File: src/rtl/lsu_pkg.sv
// +----------------------------------------------------------------------+
// | lsu_pkg : shared constants, FSM encoding and helpers for the LSU      |
// | Rev 1.0                                                              |
// +----------------------------------------------------------------------+
`default_nettype none

package lsu_pkg;

  localparam int unsigned NUM_LANES = 4;

  localparam logic [2:0] F3_B  = 3'b000;
  localparam logic [2:0] F3_H  = 3'b001;
  localparam logic [2:0] F3_W  = 3'b010;
  localparam logic [2:0] F3_BU = 3'b100;
  localparam logic [2:0] F3_HU = 3'b101;

  localparam logic [1:0] IDLE = 2'd0;
  localparam logic [1:0] REQ  = 2'd1;
  localparam logic [1:0] RESP = 2'd2;

  function automatic logic f3_legal(input logic is_load, input logic [2:0] f3);
    if (is_load)
      return (f3 == F3_B) || (f3 == F3_H) || (f3 == F3_W) || (f3 == F3_BU) || (f3 == F3_HU);
    else
      return (f3 == F3_B) || (f3 == F3_H) || (f3 == F3_W);
  endfunction

  // funct3[1:0] encodes access size; sub-size offset bits are dropped so lanes stay in-word
  function automatic logic [1:0] lane_offset(input logic [1:0] size, input logic [1:0] a);
    case (size)
      2'b00:   return a;
      2'b01:   return {a[1], 1'b0};
      default: return 2'b00;
    endcase
  endfunction

  function automatic logic misaligned(input logic [1:0] size, input logic [1:0] a);
    return ((size == 2'b01) && a[0]) || ((size == 2'b10) && (a != 2'b00));
  endfunction

endpackage

`default_nettype wire

File: src/rtl/lsu_load_align.sv
// +----------------------------------------------------------------------+
// | lsu_load_align : selects the load lane and sign/zero-extends it      |
// | Rev 1.0                                                              |
// +----------------------------------------------------------------------+
`default_nettype none

module lsu_load_align
  import lsu_pkg::*;
#(
  parameter int WORD_SIZE = 32
) (
  input  logic [WORD_SIZE-1:0] rdata_i,
  input  logic [1:0]           offset_i,
  input  logic [2:0]           funct3_i,
  output logic [WORD_SIZE-1:0] data_o
);

  logic [WORD_SIZE-1:0] w_shifted;

  assign w_shifted = rdata_i >> {offset_i, 3'b000};

  always_comb begin
    data_o = rdata_i;
    case (funct3_i)
      F3_B:    data_o = {{(WORD_SIZE-8){w_shifted[7]}}, w_shifted[7:0]};
      F3_BU:   data_o = {{(WORD_SIZE-8){1'b0}}, w_shifted[7:0]};
      F3_H:    data_o = {{(WORD_SIZE-16){w_shifted[15]}}, w_shifted[15:0]};
      F3_HU:   data_o = {{(WORD_SIZE-16){1'b0}}, w_shifted[15:0]};
      default: data_o = rdata_i;
    endcase
  end

endmodule

`default_nettype wire

File: src/rtl/lsu.sv
// +----------------------------------------------------------------------+
// | lsu : single-outstanding load/store unit between execute and memory  |
// | Optional: LSU_MISALIGN_TRAP_EN enables the misalignment trap.         |
// | Rev 1.0                                                              |
// +----------------------------------------------------------------------+
`default_nettype none

module lsu
  import lsu_pkg::*;
#(
  parameter int WORD_SIZE = 32
) (
  input  logic                 clk,
  input  logic                 rst_n,
  input  logic                 ex_valid,
  output logic                 ex_ready,
  input  logic                 ex_is_load,
  input  logic                 ex_is_store,
  input  logic [2:0]           ex_funct3,
  input  logic [WORD_SIZE-1:0] ex_addr,
  input  logic [WORD_SIZE-1:0] ex_wdata,
  output logic                 mem_req_valid,
  input  logic                 mem_req_ready,
  output logic                 mem_we,
  output logic [NUM_LANES-1:0] mem_be,
  output logic [WORD_SIZE-1:0] mem_addr,
  output logic [WORD_SIZE-1:0] mem_wdata,
  input  logic                 mem_rsp_valid,
  input  logic [WORD_SIZE-1:0] mem_rdata,
  output logic                 wb_valid,
  output logic [WORD_SIZE-1:0] wb_data,
  output logic                 done,
  output logic                 exc_misaligned
);

  logic [1:0]           state_q, state_d;
  logic [WORD_SIZE-1:0] addr_q, addr_d;
  logic [WORD_SIZE-1:0] wdata_q, wdata_d;
  logic [2:0]           funct3_q, funct3_d;
  logic                 is_load_q, is_load_d;
  logic                 done_q, done_d;
  logic                 wb_valid_q, wb_valid_d;
  logic [WORD_SIZE-1:0] wb_data_q, wb_data_d;

  logic                 w_accept;
  logic                 w_legal;
  logic                 w_misalign;
  logic [1:0]           w_off;
  logic [WORD_SIZE-1:0] w_load_word;

  // A load+store request is a load, so is_load alone selects the legality table
  assign w_accept = ex_valid && ex_ready && (ex_is_load || ex_is_store);
  assign w_legal  = f3_legal(ex_is_load, ex_funct3);

`ifdef LSU_MISALIGN_TRAP_EN
  logic exc_q, exc_d;
  assign w_misalign     = misaligned(ex_funct3[1:0], ex_addr[1:0]);
  assign exc_misaligned = exc_q;
`else
  assign w_misalign     = 1'b0;
  assign exc_misaligned = 1'b0;
`endif

  assign w_off = lane_offset(funct3_q[1:0], addr_q[1:0]);

  lsu_load_align #(
    .WORD_SIZE (WORD_SIZE)
  ) u_load_align (
    .rdata_i  (mem_rdata),
    .offset_i (w_off),
    .funct3_i (funct3_q),
    .data_o   (w_load_word)
  );

  always_comb begin
    state_d    = state_q;
    addr_d     = addr_q;
    wdata_d    = wdata_q;
    funct3_d   = funct3_q;
    is_load_d  = is_load_q;
    done_d     = 1'b0;
    wb_valid_d = 1'b0;
    wb_data_d  = wb_data_q;
`ifdef LSU_MISALIGN_TRAP_EN
    exc_d      = 1'b0;
`endif
    case (state_q)
      IDLE: begin
        if (w_accept) begin
          addr_d    = ex_addr;
          wdata_d   = ex_wdata;
          funct3_d  = ex_funct3;
          is_load_d = ex_is_load;
          if (!w_legal || w_misalign) begin
            done_d = 1'b1;
`ifdef LSU_MISALIGN_TRAP_EN
            exc_d  = w_legal;
`endif
          end else begin
            state_d = REQ;
          end
        end
      end
      REQ: begin
        if (mem_req_ready) begin
          if (is_load_q) begin
            state_d = RESP;
          end else begin
            done_d  = 1'b1;
            state_d = IDLE;
          end
        end
      end
      RESP: begin
        if (mem_rsp_valid) begin
          wb_valid_d = 1'b1;
          done_d     = 1'b1;
          wb_data_d  = w_load_word;
          state_d    = IDLE;
        end
      end
      default: state_d = IDLE;
    endcase
  end

  always_ff @(posedge clk) begin
    if (!rst_n) begin
      state_q    <= IDLE;
      addr_q     <= '0;
      wdata_q    <= '0;
      funct3_q   <= '0;
      is_load_q  <= 1'b0;
      done_q     <= 1'b0;
      wb_valid_q <= 1'b0;
      wb_data_q  <= '0;
`ifdef LSU_MISALIGN_TRAP_EN
      exc_q      <= 1'b0;
`endif
    end else begin
      state_q    <= state_d;
      addr_q     <= addr_d;
      wdata_q    <= wdata_d;
      funct3_q   <= funct3_d;
      is_load_q  <= is_load_d;
      done_q     <= done_d;
      wb_valid_q <= wb_valid_d;
      wb_data_q  <= wb_data_d;
`ifdef LSU_MISALIGN_TRAP_EN
      exc_q      <= exc_d;
`endif
    end
  end

  assign ex_ready      = (state_q == IDLE);
  assign mem_req_valid = (state_q == REQ);
  assign mem_addr      = {addr_q[WORD_SIZE-1:2], 2'b00};
  assign wb_valid      = wb_valid_q;
  assign wb_data       = wb_data_q;
  assign done          = done_q;

  always_comb begin
    mem_we    = 1'b0;
    mem_be    = '0;
    mem_wdata = '0;
    if (state_q == REQ) begin
      mem_we = !is_load_q;
      if (is_load_q) begin
        mem_be = 4'b1111;
      end else begin
        case (funct3_q[1:0])
          2'b00: begin
            mem_be    = 4'b0001 << w_off;
            mem_wdata = {4{wdata_q[7:0]}};
          end
          2'b01: begin
            mem_be    = 4'b0011 << w_off;
            mem_wdata = {2{wdata_q[15:0]}};
          end
          default: begin
            mem_be    = 4'b1111;
            mem_wdata = wdata_q;
          end
        endcase
      end
    end
  end

  a_req_hold: assert property (@(posedge clk) disable iff (!rst_n)
    (mem_req_valid && !mem_req_ready) |=> mem_req_valid);

endmodule

`default_nettype wire

File: config.mk
export PLATFORM = ihp-sg13g2
export DESIGN_NAME = lsu
export DESIGN_NICKNAME = d
export VERILOG_FILES = /design/src/rtl/lsu_pkg.sv /design/src/rtl/lsu_load_align.sv /design/src/rtl/lsu.sv
export SDC_FILE = /design/constraint.sdc
export NUM_CORES = 1
export LEC_CHECK = 0
export BUFFER_PORTS_ARGS = -buffer_cell sg13g2_buf_2
export CORE_UTILIZATION = 35
export DETAILED_ROUTE_END_ITERATION = 6
export PLACE_DENSITY = 0.61
export SLEW_MARGIN = 20
export SYNTH_ARGS = -nofsm -noshare
export SYNTH_HDL_FRONTEND = slang
export SYNTH_HIERARCHICAL = 1
export SYNTH_SLANG_ARGS = --single-unit
File: constraint.sdc
create_clock -name clk -period 2.45 [get_ports clk]
set_input_delay 0.735 -clock clk [delete_from_list [all_inputs] [get_ports clk]]
set_output_delay 0.735 -clock clk [all_outputs]
set_load 0.01 [all_outputs]
==> impl_metrics.py, run 1 <==
metrics = {
    "status": {
        "status": "finished with violations",
        "violations": "fanout limit",
    },
    "sta": {
        "rsz0062_at_grt": "false",
        "clock_skew_ns": 0.00411,
        "fin_crit_sh": 0.908,
        "fin_setup_tns_ns": 0,
        "setup_violations": 0,
        "worst_pin_slew_ns": 0.344,
        "setup_slack_ns": 0.225,
        "drv_fanout": 1,
        "fin_crit_ns": 2.23,
        "slew_violations": 0,
        "hold_violations": 0,
        "relSlewSlack": 0.863,
        "clock.fmax_mhz": 449,
    },
    "setup_path": {
        "r2r-start": "funct3_q[0]",
        "cp_max_fo": 8,
        "startpoint": "state_q[1]",
        "crit_path_end_kind": "output pin",
        "crit_arrival_ns": 1.49,
        "r2r_slack_ns": 0.57,
        "r2r_end": "wb_data[12]",
        "reg2reg_depth": 10,
        "crit_type": "reg2out",
        "cp.required_ns": 1.71,
        "start_kind": "register",
    },
    "synth": {
        "yosysWarnings": 4,
        "ys_seq_area_frac": 0.439,
        "synth_top_area_cell": "dfrbpq_1",
        "ys_seq_elements": 104,
        "synthFlopType": "dfrbpq_1",
        "synth_top_area_frac": 0.439,
        "netlist_instances": 720,
        "syn_avg_cell_area_um2": 16.1,
        "synth.distinct_cells": 35,
        "synth_top_cells_by_area": "dfrbpq_1, nand2_1, a21oi_1, nand2b_1, a21oi_2",
        "synth_area_um2": 11600,
    },
    "clock_tree": {
        "post_cts_resized": 0,
        "clk_latency_ns": 0.30,
        "cts_hold_buf": 0,
        "cts.sink_count": 104,
        "post-cts-setup-buffers": 0,
        "cts_root_buf": "buf_8",
        "clock_path_buffers": 2,
        "h-tree-depth": 4,
        "cts_made_buffers": 17,
        "cts_tree": "built",
        "path_clk_slew_ns": 0.03,
    },
    "global_routing": {
        "grt_pass1_vias": 5874,
        "grt.overflow.total": 0,
        "grt_pass1_wl_um": 41300,
        "grt_use_total": 0.0772,
        "antenna_found_initial": 0,
        "grt_max_degree": 17,
    },
    "final_layout": {
        "area_growth_pct": 24.7,
        "antenna_cells": 0,
        "layout.nets": 1154,
        "drive_above_1_share": 0.307,
        "final_common_cell": "buf_2",
        "fillers": 1988,
        "layout_common_cells": "buf_2, nand2_1, dfrbpq_1, tiehi, a21oi_1",
    },
    "hold_path": {
        "holdCritStartpoint": "wb_data[12]",
        "holdCritPathClass": "reg2reg",
        "worstHoldPathCells": 2,
        "holdPathEnd": "wb_data[12]",
    },
    "die": {
        "dieArea_um2": 47100,
        "initial_core_util": 0.360,
        "ios": 212,
        "die_w_um": 217,
        "die_h_um": 217,
        "rows": 47,
        "tapcell.inserted": 0,
        "core_um2": 32200,
    },
    "route": {
        "wl_um": 27800,
        "ant_nets": 0,
        "wire_per_inst_um": 26.3,
        "drc": 0,
        "vias": 5473,
        "viasPerCell": 5.19,
        "first_iter_violations": 196,
        "firstDrtPassIters": 4,
    },
    "pwr": {
        "power_mw": 4.40,
        "power_density_nw_per_um2": 305,
        "ir_drop_mv": 5.13,
        "p_leak_nw": 1190,
    },
    "placed_design": {
        "pre_cts_slack_ns": 0.516,
        "portBuffers": 208,
        "routabilityCongestion": 0.600,
        "post-dp-hpwl_um": 22900,
    },
    "flow_run": {
        "maxCapViolCount": 0,
    },
}
-- cell usage after synthesis, drive strengths merged (9+ instances only) --
library cell	n
a21oi	134
nand2b	72
nand2	173
o21ai	15
dfrbpq	104
mux2	29
a21o	22
buf	86
a22oi	9
inv	13
nor2	17
and2	17
-- cells by family after synthesis --
group	synth area share
other	0.00125
flip-flops	0.439
AND/OR/NAND/NOR	0.219
buffers and inverters	0.111
AO/OA/AOI/OAI	0.177
multiplexers	0.0523
-- through the flow --
stage               instances   util  area (um2)  hold WS [ns]
finish                   1054  0.448       14500         0.296
CTS                      1054  0.448       14500         0.299
detailed placement       1029  0.424       13700         0.289
global placement         1029  0.424       13700         0.285
floorplan                 825      -       12400         0.279
global route             1054  0.448       14500         0.309
-- critical path, stage by stage (launching register included) --
cell and delay (ns):
dfrbpq_1 0.22, nand2b_2 0.17, inv_4 0.05, nand2b_2 0.12, buf_1 0.16, buf_1 0.11
buf_1 0.13, a21oi_1 0.11, buf_2 0.11
-- layout make-up --
class                   instances  area (um2)  share of cell area
clock buffers                  17         749              0.0518
repair buffers                290        2510               0.173
flip-flops and latches        104        5090               0.352
inverters                      13        83.5             0.00577
clock inverters                 8        43.5             0.00301
tie cells                     107         777              0.0537
multi-input cells             515        5200               0.360
-- worst max-delay path by stage --
stage | to | depth (start not counted) | slack [ns]
finish | mem_wdata[30] | 8 | 0.22
global route | mem_wdata[30] | 8 | 0.08
CTS | mem_wdata[30] | 8 | 0.22
detailed placement | addr_q[23] | 8 | 0.52
global placement | wdata_q[12] | 8 | 0.56
floorplan | wb_data[25] | 12 | 0.76
-- state kept, by name, summed over array words and instances (netlist names) --
signal     count
wdata_q       32
state_q        2
done           1
addr_q        32
wb_data       32
funct3_q       3
wb_valid       1
is_load_q      1
-- where the power goes --
part           total [mW]  switching (mW)  internal, mW
Combinational       0.481           0.256         0.225
Clock                1.51           0.521         0.987
Sequential           2.41          0.0335          2.38
-- layer usage --
layer   global-route usage  up-vias  routed length [um]
Metal1                   -     2999                   -
Metal2               0.179     2419               14100
Metal3               0.132       53               13300
Metal4             0.00168        2                 380
Metal5                   0        -                   1
Power figures use the tool's default switching activity.
==> run 2, diff against run 1 <==
clock period = 2.23 ns   (was 2.45 ns; I/O delays follow)
==> run 2 against run 1 <==
Compared with the run above:
- the flow still finishes with violations (fanout limit)
- combinational power is 10% higher
- sequential share of layout area is 0.11 points higher
- worst hold slack better by 0.0013 ns
- largest cell class unchanged
==> impl_metrics.py, run 2 (synthesized netlist as in run 1, its figures left out) <==
metrics = {
    "setup_path": {
        "crit_arrival_ns": 1.45,
        "r2r_end": "wb_data[11]",
        "cp_max_fo": 8,
        "reg2reg_depth": 10,
        "crit_type": "reg2out",
        "cp.required_ns": 1.56,
        "worstPathCellList": "nand2b_2, inv_4, nand2b_2, buf_1, buf_1, a21oi_1, buf_2",
        "critPathSlowestCell": "dfrbpq_1",
        "r2r_slack_ns": 0.54,
        "critPathMaxStageDelay_ns": 0.24,
        "r2r-start": "funct3_q[0]",
        "crit_path_end_kind": "output pin",
        "start_kind": "register",
    },
    "sta": {
        "clock_skew_ns": 0.00659,
        "fin_setup_tns_ns": 0,
        "slew_violations": 0,
        "fin_crit_ns": 2.11,
        "setup_violations": 0,
        "worst_pin_slew_ns": 0.361,
        "clock.fmax_mhz": 473,
        "hold_violations": 0,
        "relSlewSlack": 0.856,
        "fin_crit_sh": 0.948,
        "drv_fanout": 1,
        "rsz0062_at_grt": "false",
    },
    "route": {
        "wl_um": 27800,
        "ant_nets": 0,
        "viasPerCell": 5.25,
        "vias": 5499,
        "first_iter_violations": 270,
        "wire_per_inst_um": 26.5,
        "drc": 0,
        "firstDrtPassIters": 5,
    },
    "global_routing": {
        "grt_pass1_vias": 5919,
        "grt.overflow.total": 0,
        "antenna_found_initial": 0,
        "grt_max_degree": 17,
        "grt_pass1_wl_um": 41700,
        "grt_use_total": 0.0783,
    },
    "pwr": {
        "combPwrFrac": 0.109,
        "p_leak_nw": 1180,
        "p_clk_frac": 0.344,
        "seqPwrFrac": 0.547,
        "power_density_nw_per_um2": 336,
        "internal_power_mw": 3.95,
        "ir_drop_mv": 5.59,
        "switching_share": 0.185,
        "p_switching_uw": 897,
    },
    "placed_design": {
        "dp_cells": 1023,
        "post-dp-hpwl_um": 23000,
        "routabilityCongestion": 0.593,
        "portBuffers": 208,
    },
    "status": {
        "violations": "fanout limit",
        "status": "finished with violations",
    },
    "hold_path": {
        "holdPathEnd": "wb_data[12]",
        "holdCritPathClass": "reg2reg",
        "holdCritStartpoint": "wb_data[12]",
        "worstHoldPathCells": 2,
    },
    "final_layout": {
        "final_cells": 1048,
        "layout_common_cells": "buf_2, nand2_1, tiehi",
        "fillers": 2041,
        "drive_above_1_share": 0.311,
        "area_growth_pct": 24.3,
        "antenna_cells": 0,
        "final_common_cell": "buf_2",
        "layout.nets": 1148,
    },
    "die": {
        "core_um2": 32200,
        "ios": 212,
        "dieArea_um2": 47100,
        "rows": 47,
        "die_h_um": 217,
        "die_w_um": 217,
        "initial_core_util": 0.360,
        "tapcell.inserted": 0,
    },
    "clock_tree": {
        "cts_hold_buf": 0,
        "cts_made_buffers": 17,
        "cts_root_buf": "buf_8",
        "clk_latency_ns": 0.30,
        "path_clk_slew_ns": 0.03,
        "post-cts-setup-buffers": 0,
        "clock_path_buffers": 2,
        "h-tree-depth": 4,
        "cts_tree": "built",
        "post_cts_resized": 0,
        "cts.sink_count": 104,
    },
    "flow_run": {
        "maxCapViolCount": 0,
    },
}
## run 2: power groups by stage
stage | Combinational, mW | Sequential, mW | Clock, mW
5_1_grt | 0.584 | 2.65 | 1.79
3_3_place_gp | 0.526 | 2.67 | 0
2_1_floorplan | 0.421 | 2.66 | 0
4_1_cts | 0.529 | 2.65 | 1.71
3_5_place_dp | 0.527 | 2.67 | 0
6_report | 0.529 | 2.65 | 1.67
## run 2: layout make-up
| cell class | count | area (um2) | share of cell area |
|---|---|---|---|
| Clock buffer | 17 | 749 | 0.0520 |
| Clock inverter | 8 | 43.5 | 0.00302 |
| Inverter | 13 | 83.5 | 0.00579 |
| Multi-Input combinational cell | 515 | 5200 | 0.361 |
| Sequential cell | 104 | 5100 | 0.354 |
| Tie cell | 107 | 777 | 0.0539 |
| Timing Repair Buffer | 284 | 2460 | 0.171 |
## run 2: worst max-delay path by stage
stage                     to  cells past startpoint  slack [ns]        start
2_1_floorplan    wb_data[25]                     12        0.54  funct3_q[0]
3_3_place_gp   mem_wdata[13]                      7        0.43   state_q[0]
3_5_place_dp   mem_wdata[13]                      7        0.43   state_q[0]
4_1_cts        mem_wdata[13]                      7        0.08   state_q[0]
5_1_grt        mem_wdata[13]                      7       0.005   state_q[1]
6_report       mem_wdata[13]                      7        0.12   state_q[1]
## run 2: worst max-delay path: cells and delay by family (launching register included)
kind,cells,cell delay (ns)
compound gates,1,0.13
buf+inv,4,0.51
flops,1,0.24
simple gates,2,0.27
## run 2: stage by stage
stage	setup slack, ns	utilization	hold WS [ns]	area, um2	power [mW]
final	0.116	0.447	0.297	14400	4.84
after global routing	0.00467	0.447	0.312	14400	5.03
after CTS	0.0777	0.447	0.300	14400	4.89
after detailed placement	0.433	0.423	0.291	13600	3.20
after global placement	0.429	0.423	0.287	13600	3.20
after floorplan	0.537	-	0.279	12400	3.08
## run 2: layer usage
layer / track usage / share of wire / routed length, um / vias up
Metal4: 0.00177 / 0.020 / 543 / 0
Metal5: 0 / 0 / 0 / -
Metal2: 0.181 / 0.50 / 13900 / 2441
Metal1: - / - / - / 2983
Metal3: 0.135 / 0.48 / 13400 / 75
==> run 3, diff against run 2 <==
CORE_ASPECT_RATIO = 2   (was default)
PLACE_DENSITY = 0.54   (was 0.61)
==> run 3 against run 2 <==
Compared with the run above:
- the run still ends with fanout limit unresolved
- combinational power up 0.8%
- utilization fell by 0.26 points
- final cell count did not move
- largest cell class unchanged
==> impl_metrics.py, run 3 (synthesized netlist as in run 1, its figures left out) <==
metrics = {
    "placed_design": {
        "routabilityCongestion": 0.532,
        "place_area_um2": 13600,
        "portBuffers": 208,
        "post-dp-hpwl_um": 23200,
        "dp_cells": 1023,
    },
    "route": {
        "wl_metal4_um": 223,
        "vias": 5503,
        "viasPerCell": 5.25,
        "wl_metal3_um": 12500,
        "firstDrtPassIters": 4,
        "wl_metal2_um": 15100,
        "drc": 0,
        "highest_layer": "Metal4",
        "first_iter_violations": 207,
        "ant_nets": 0,
        "wl_um": 27800,
        "wire_per_inst_um": 26.6,
    },
    "sta": {
        "worst_pin_slew_ns": 0.380,
        "clock_skew_ns": 0.00911,
        "fin_crit_ns": 2.07,
        "setup_violations": 0,
        "slew_violations": 0,
        "hold_violations": 0,
        "clock.fmax_mhz": 483,
        "relSlewSlack": 0.849,
        "fin_crit_sh": 0.929,
        "rsz0062_at_grt": "false",
        "drv_fanout": 1,
        "fin_setup_tns_ns": 0,
    },
    "clock_tree": {
        "post-cts-setup-buffers": 0,
        "path_clk_slew_ns": 0.03,
        "cts_tree": "built",
        "post_cts_resized": 0,
        "cts.sink_count": 104,
        "clock_path_buffers": 2,
        "cts_root_buf": "buf_8",
        "h-tree-depth": 4,
        "cts_made_buffers": 17,
        "clk_latency_ns": 0.30,
        "cts_hold_buf": 0,
    },
    "global_routing": {
        "grt_max_degree": 17,
        "grt_pass1_wl_um": 41600,
        "grt_use_total": 0.0796,
        "antenna_found_initial": 0,
        "grt_pass1_vias": 5942,
        "grt.overflow.total": 0,
    },
    "setup_path": {
        "r2r_slack_ns": 0.38,
        "r2r-start": "funct3_q[1]",
        "critPathMaxStageDelay_ns": 0.27,
        "cp_max_fo": 8,
        "critical_path_buf_inv_count": 4,
        "cp_top_family": "buffers and inverters",
        "startpoint": "state_q[0]",
        "crit_arrival_ns": 1.40,
        "start_kind": "register",
        "worstPathCellList": "nand2b_2, inv_4, nand2b_2, buf_2, buf_1, a21oi_1, buf_2",
        "crit_type": "reg2out",
        "cp.required_ns": 1.56,
        "crit_path_end_kind": "output pin",
        "critPathSlowestCell": "dfrbpq_1",
    },
    "die": {
        "die_h_um": 292,
        "tapcell.inserted": 0,
        "die_w_um": 164,
        "initial_core_util": 0.357,
        "ios": 212,
        "core_um2": 32500,
        "dieArea_um2": 47900,
        "rows": 67,
    },
    "final_layout": {
        "final_common_cell": "buf_2",
        "regArea_um2": 5090,
        "drive_above_1_share": 0.319,
        "finish.utilization": 0.445,
        "antenna_cells": 0,
        "final_cells": 1048,
        "layout_common_cells": "buf_2, nand2_1, dfrbpq_1, tiehi, a21oi_1",
        "fin_area_um2": 14400,
        "area_growth_pct": 24.4,
        "multi_input_area_um2": 5200,
        "fillers": 2069,
        "layout.nets": 1148,
    },
    "hold_path": {
        "holdCritStartpoint": "wb_data[1]",
        "holdCritPathClass": "reg2reg",
    },
    "flow_run": {
        "maxCapViolCount": 0,
    },
    "pwr": {
        "ir_drop_mv": 5.73,
        "power_density_nw_per_um2": 336,
        "p_leak_nw": 1190,
        "power_mw": 4.85,
    },
    "status": {
        "violations": "fanout limit",
        "status": "finished with violations",
    },
}
-- run 3: final cells by class --
cell class | instances | share of cell area
multi-input combinational | 515 | 0.360
sequential | 104 | 0.353
clock buffer | 17 | 0.0519
inverter | 13 | 0.00578
tie | 107 | 0.0538
clock inverter | 8 | 0.00302
timing repair buffer | 284 | 0.172
-- run 3: report_power, final --
part           switching, mW  total [mW]  internal (mW)
Sequential            0.0342        2.65           2.61
Clock                  0.577        1.66           1.09
Combinational          0.286       0.533          0.247
-- run 3: layer usage --
layer,global-route usage,up-vias
Metal1,-,2987
Metal2,0.199,2469
Metal3,0.126,47
Metal4,0,0
Metal5,0,-
-- run 3: per-stage QoR --
step	worst slack (ns)	hold WS, ns
2_1_floorplan	0.537	0.279
3_3_place_gp	0.419	0.287
3_5_place_dp	0.380	0.289
4_1_cts	0.102	0.298
5_1_grt	0.000953	0.312
6_report	0.158	0.294
-- run 3: final timing paths --
| path | endpoint | cells after the start |
|---|---|---|
| hold / removal | wb_data[1] | 2 |
| setup / recovery | mem_wdata[11] | 7 |
| setup reg to reg | wb_data[12] | 10 |
| hold reg to reg | wb_data[1] | 2 |
-- run 3: worst min-delay path: stages (launching register included) --
cell	delay, ns
dfrbpq_1	0.17
nand2_1	0.03
a21oi_1	0.05
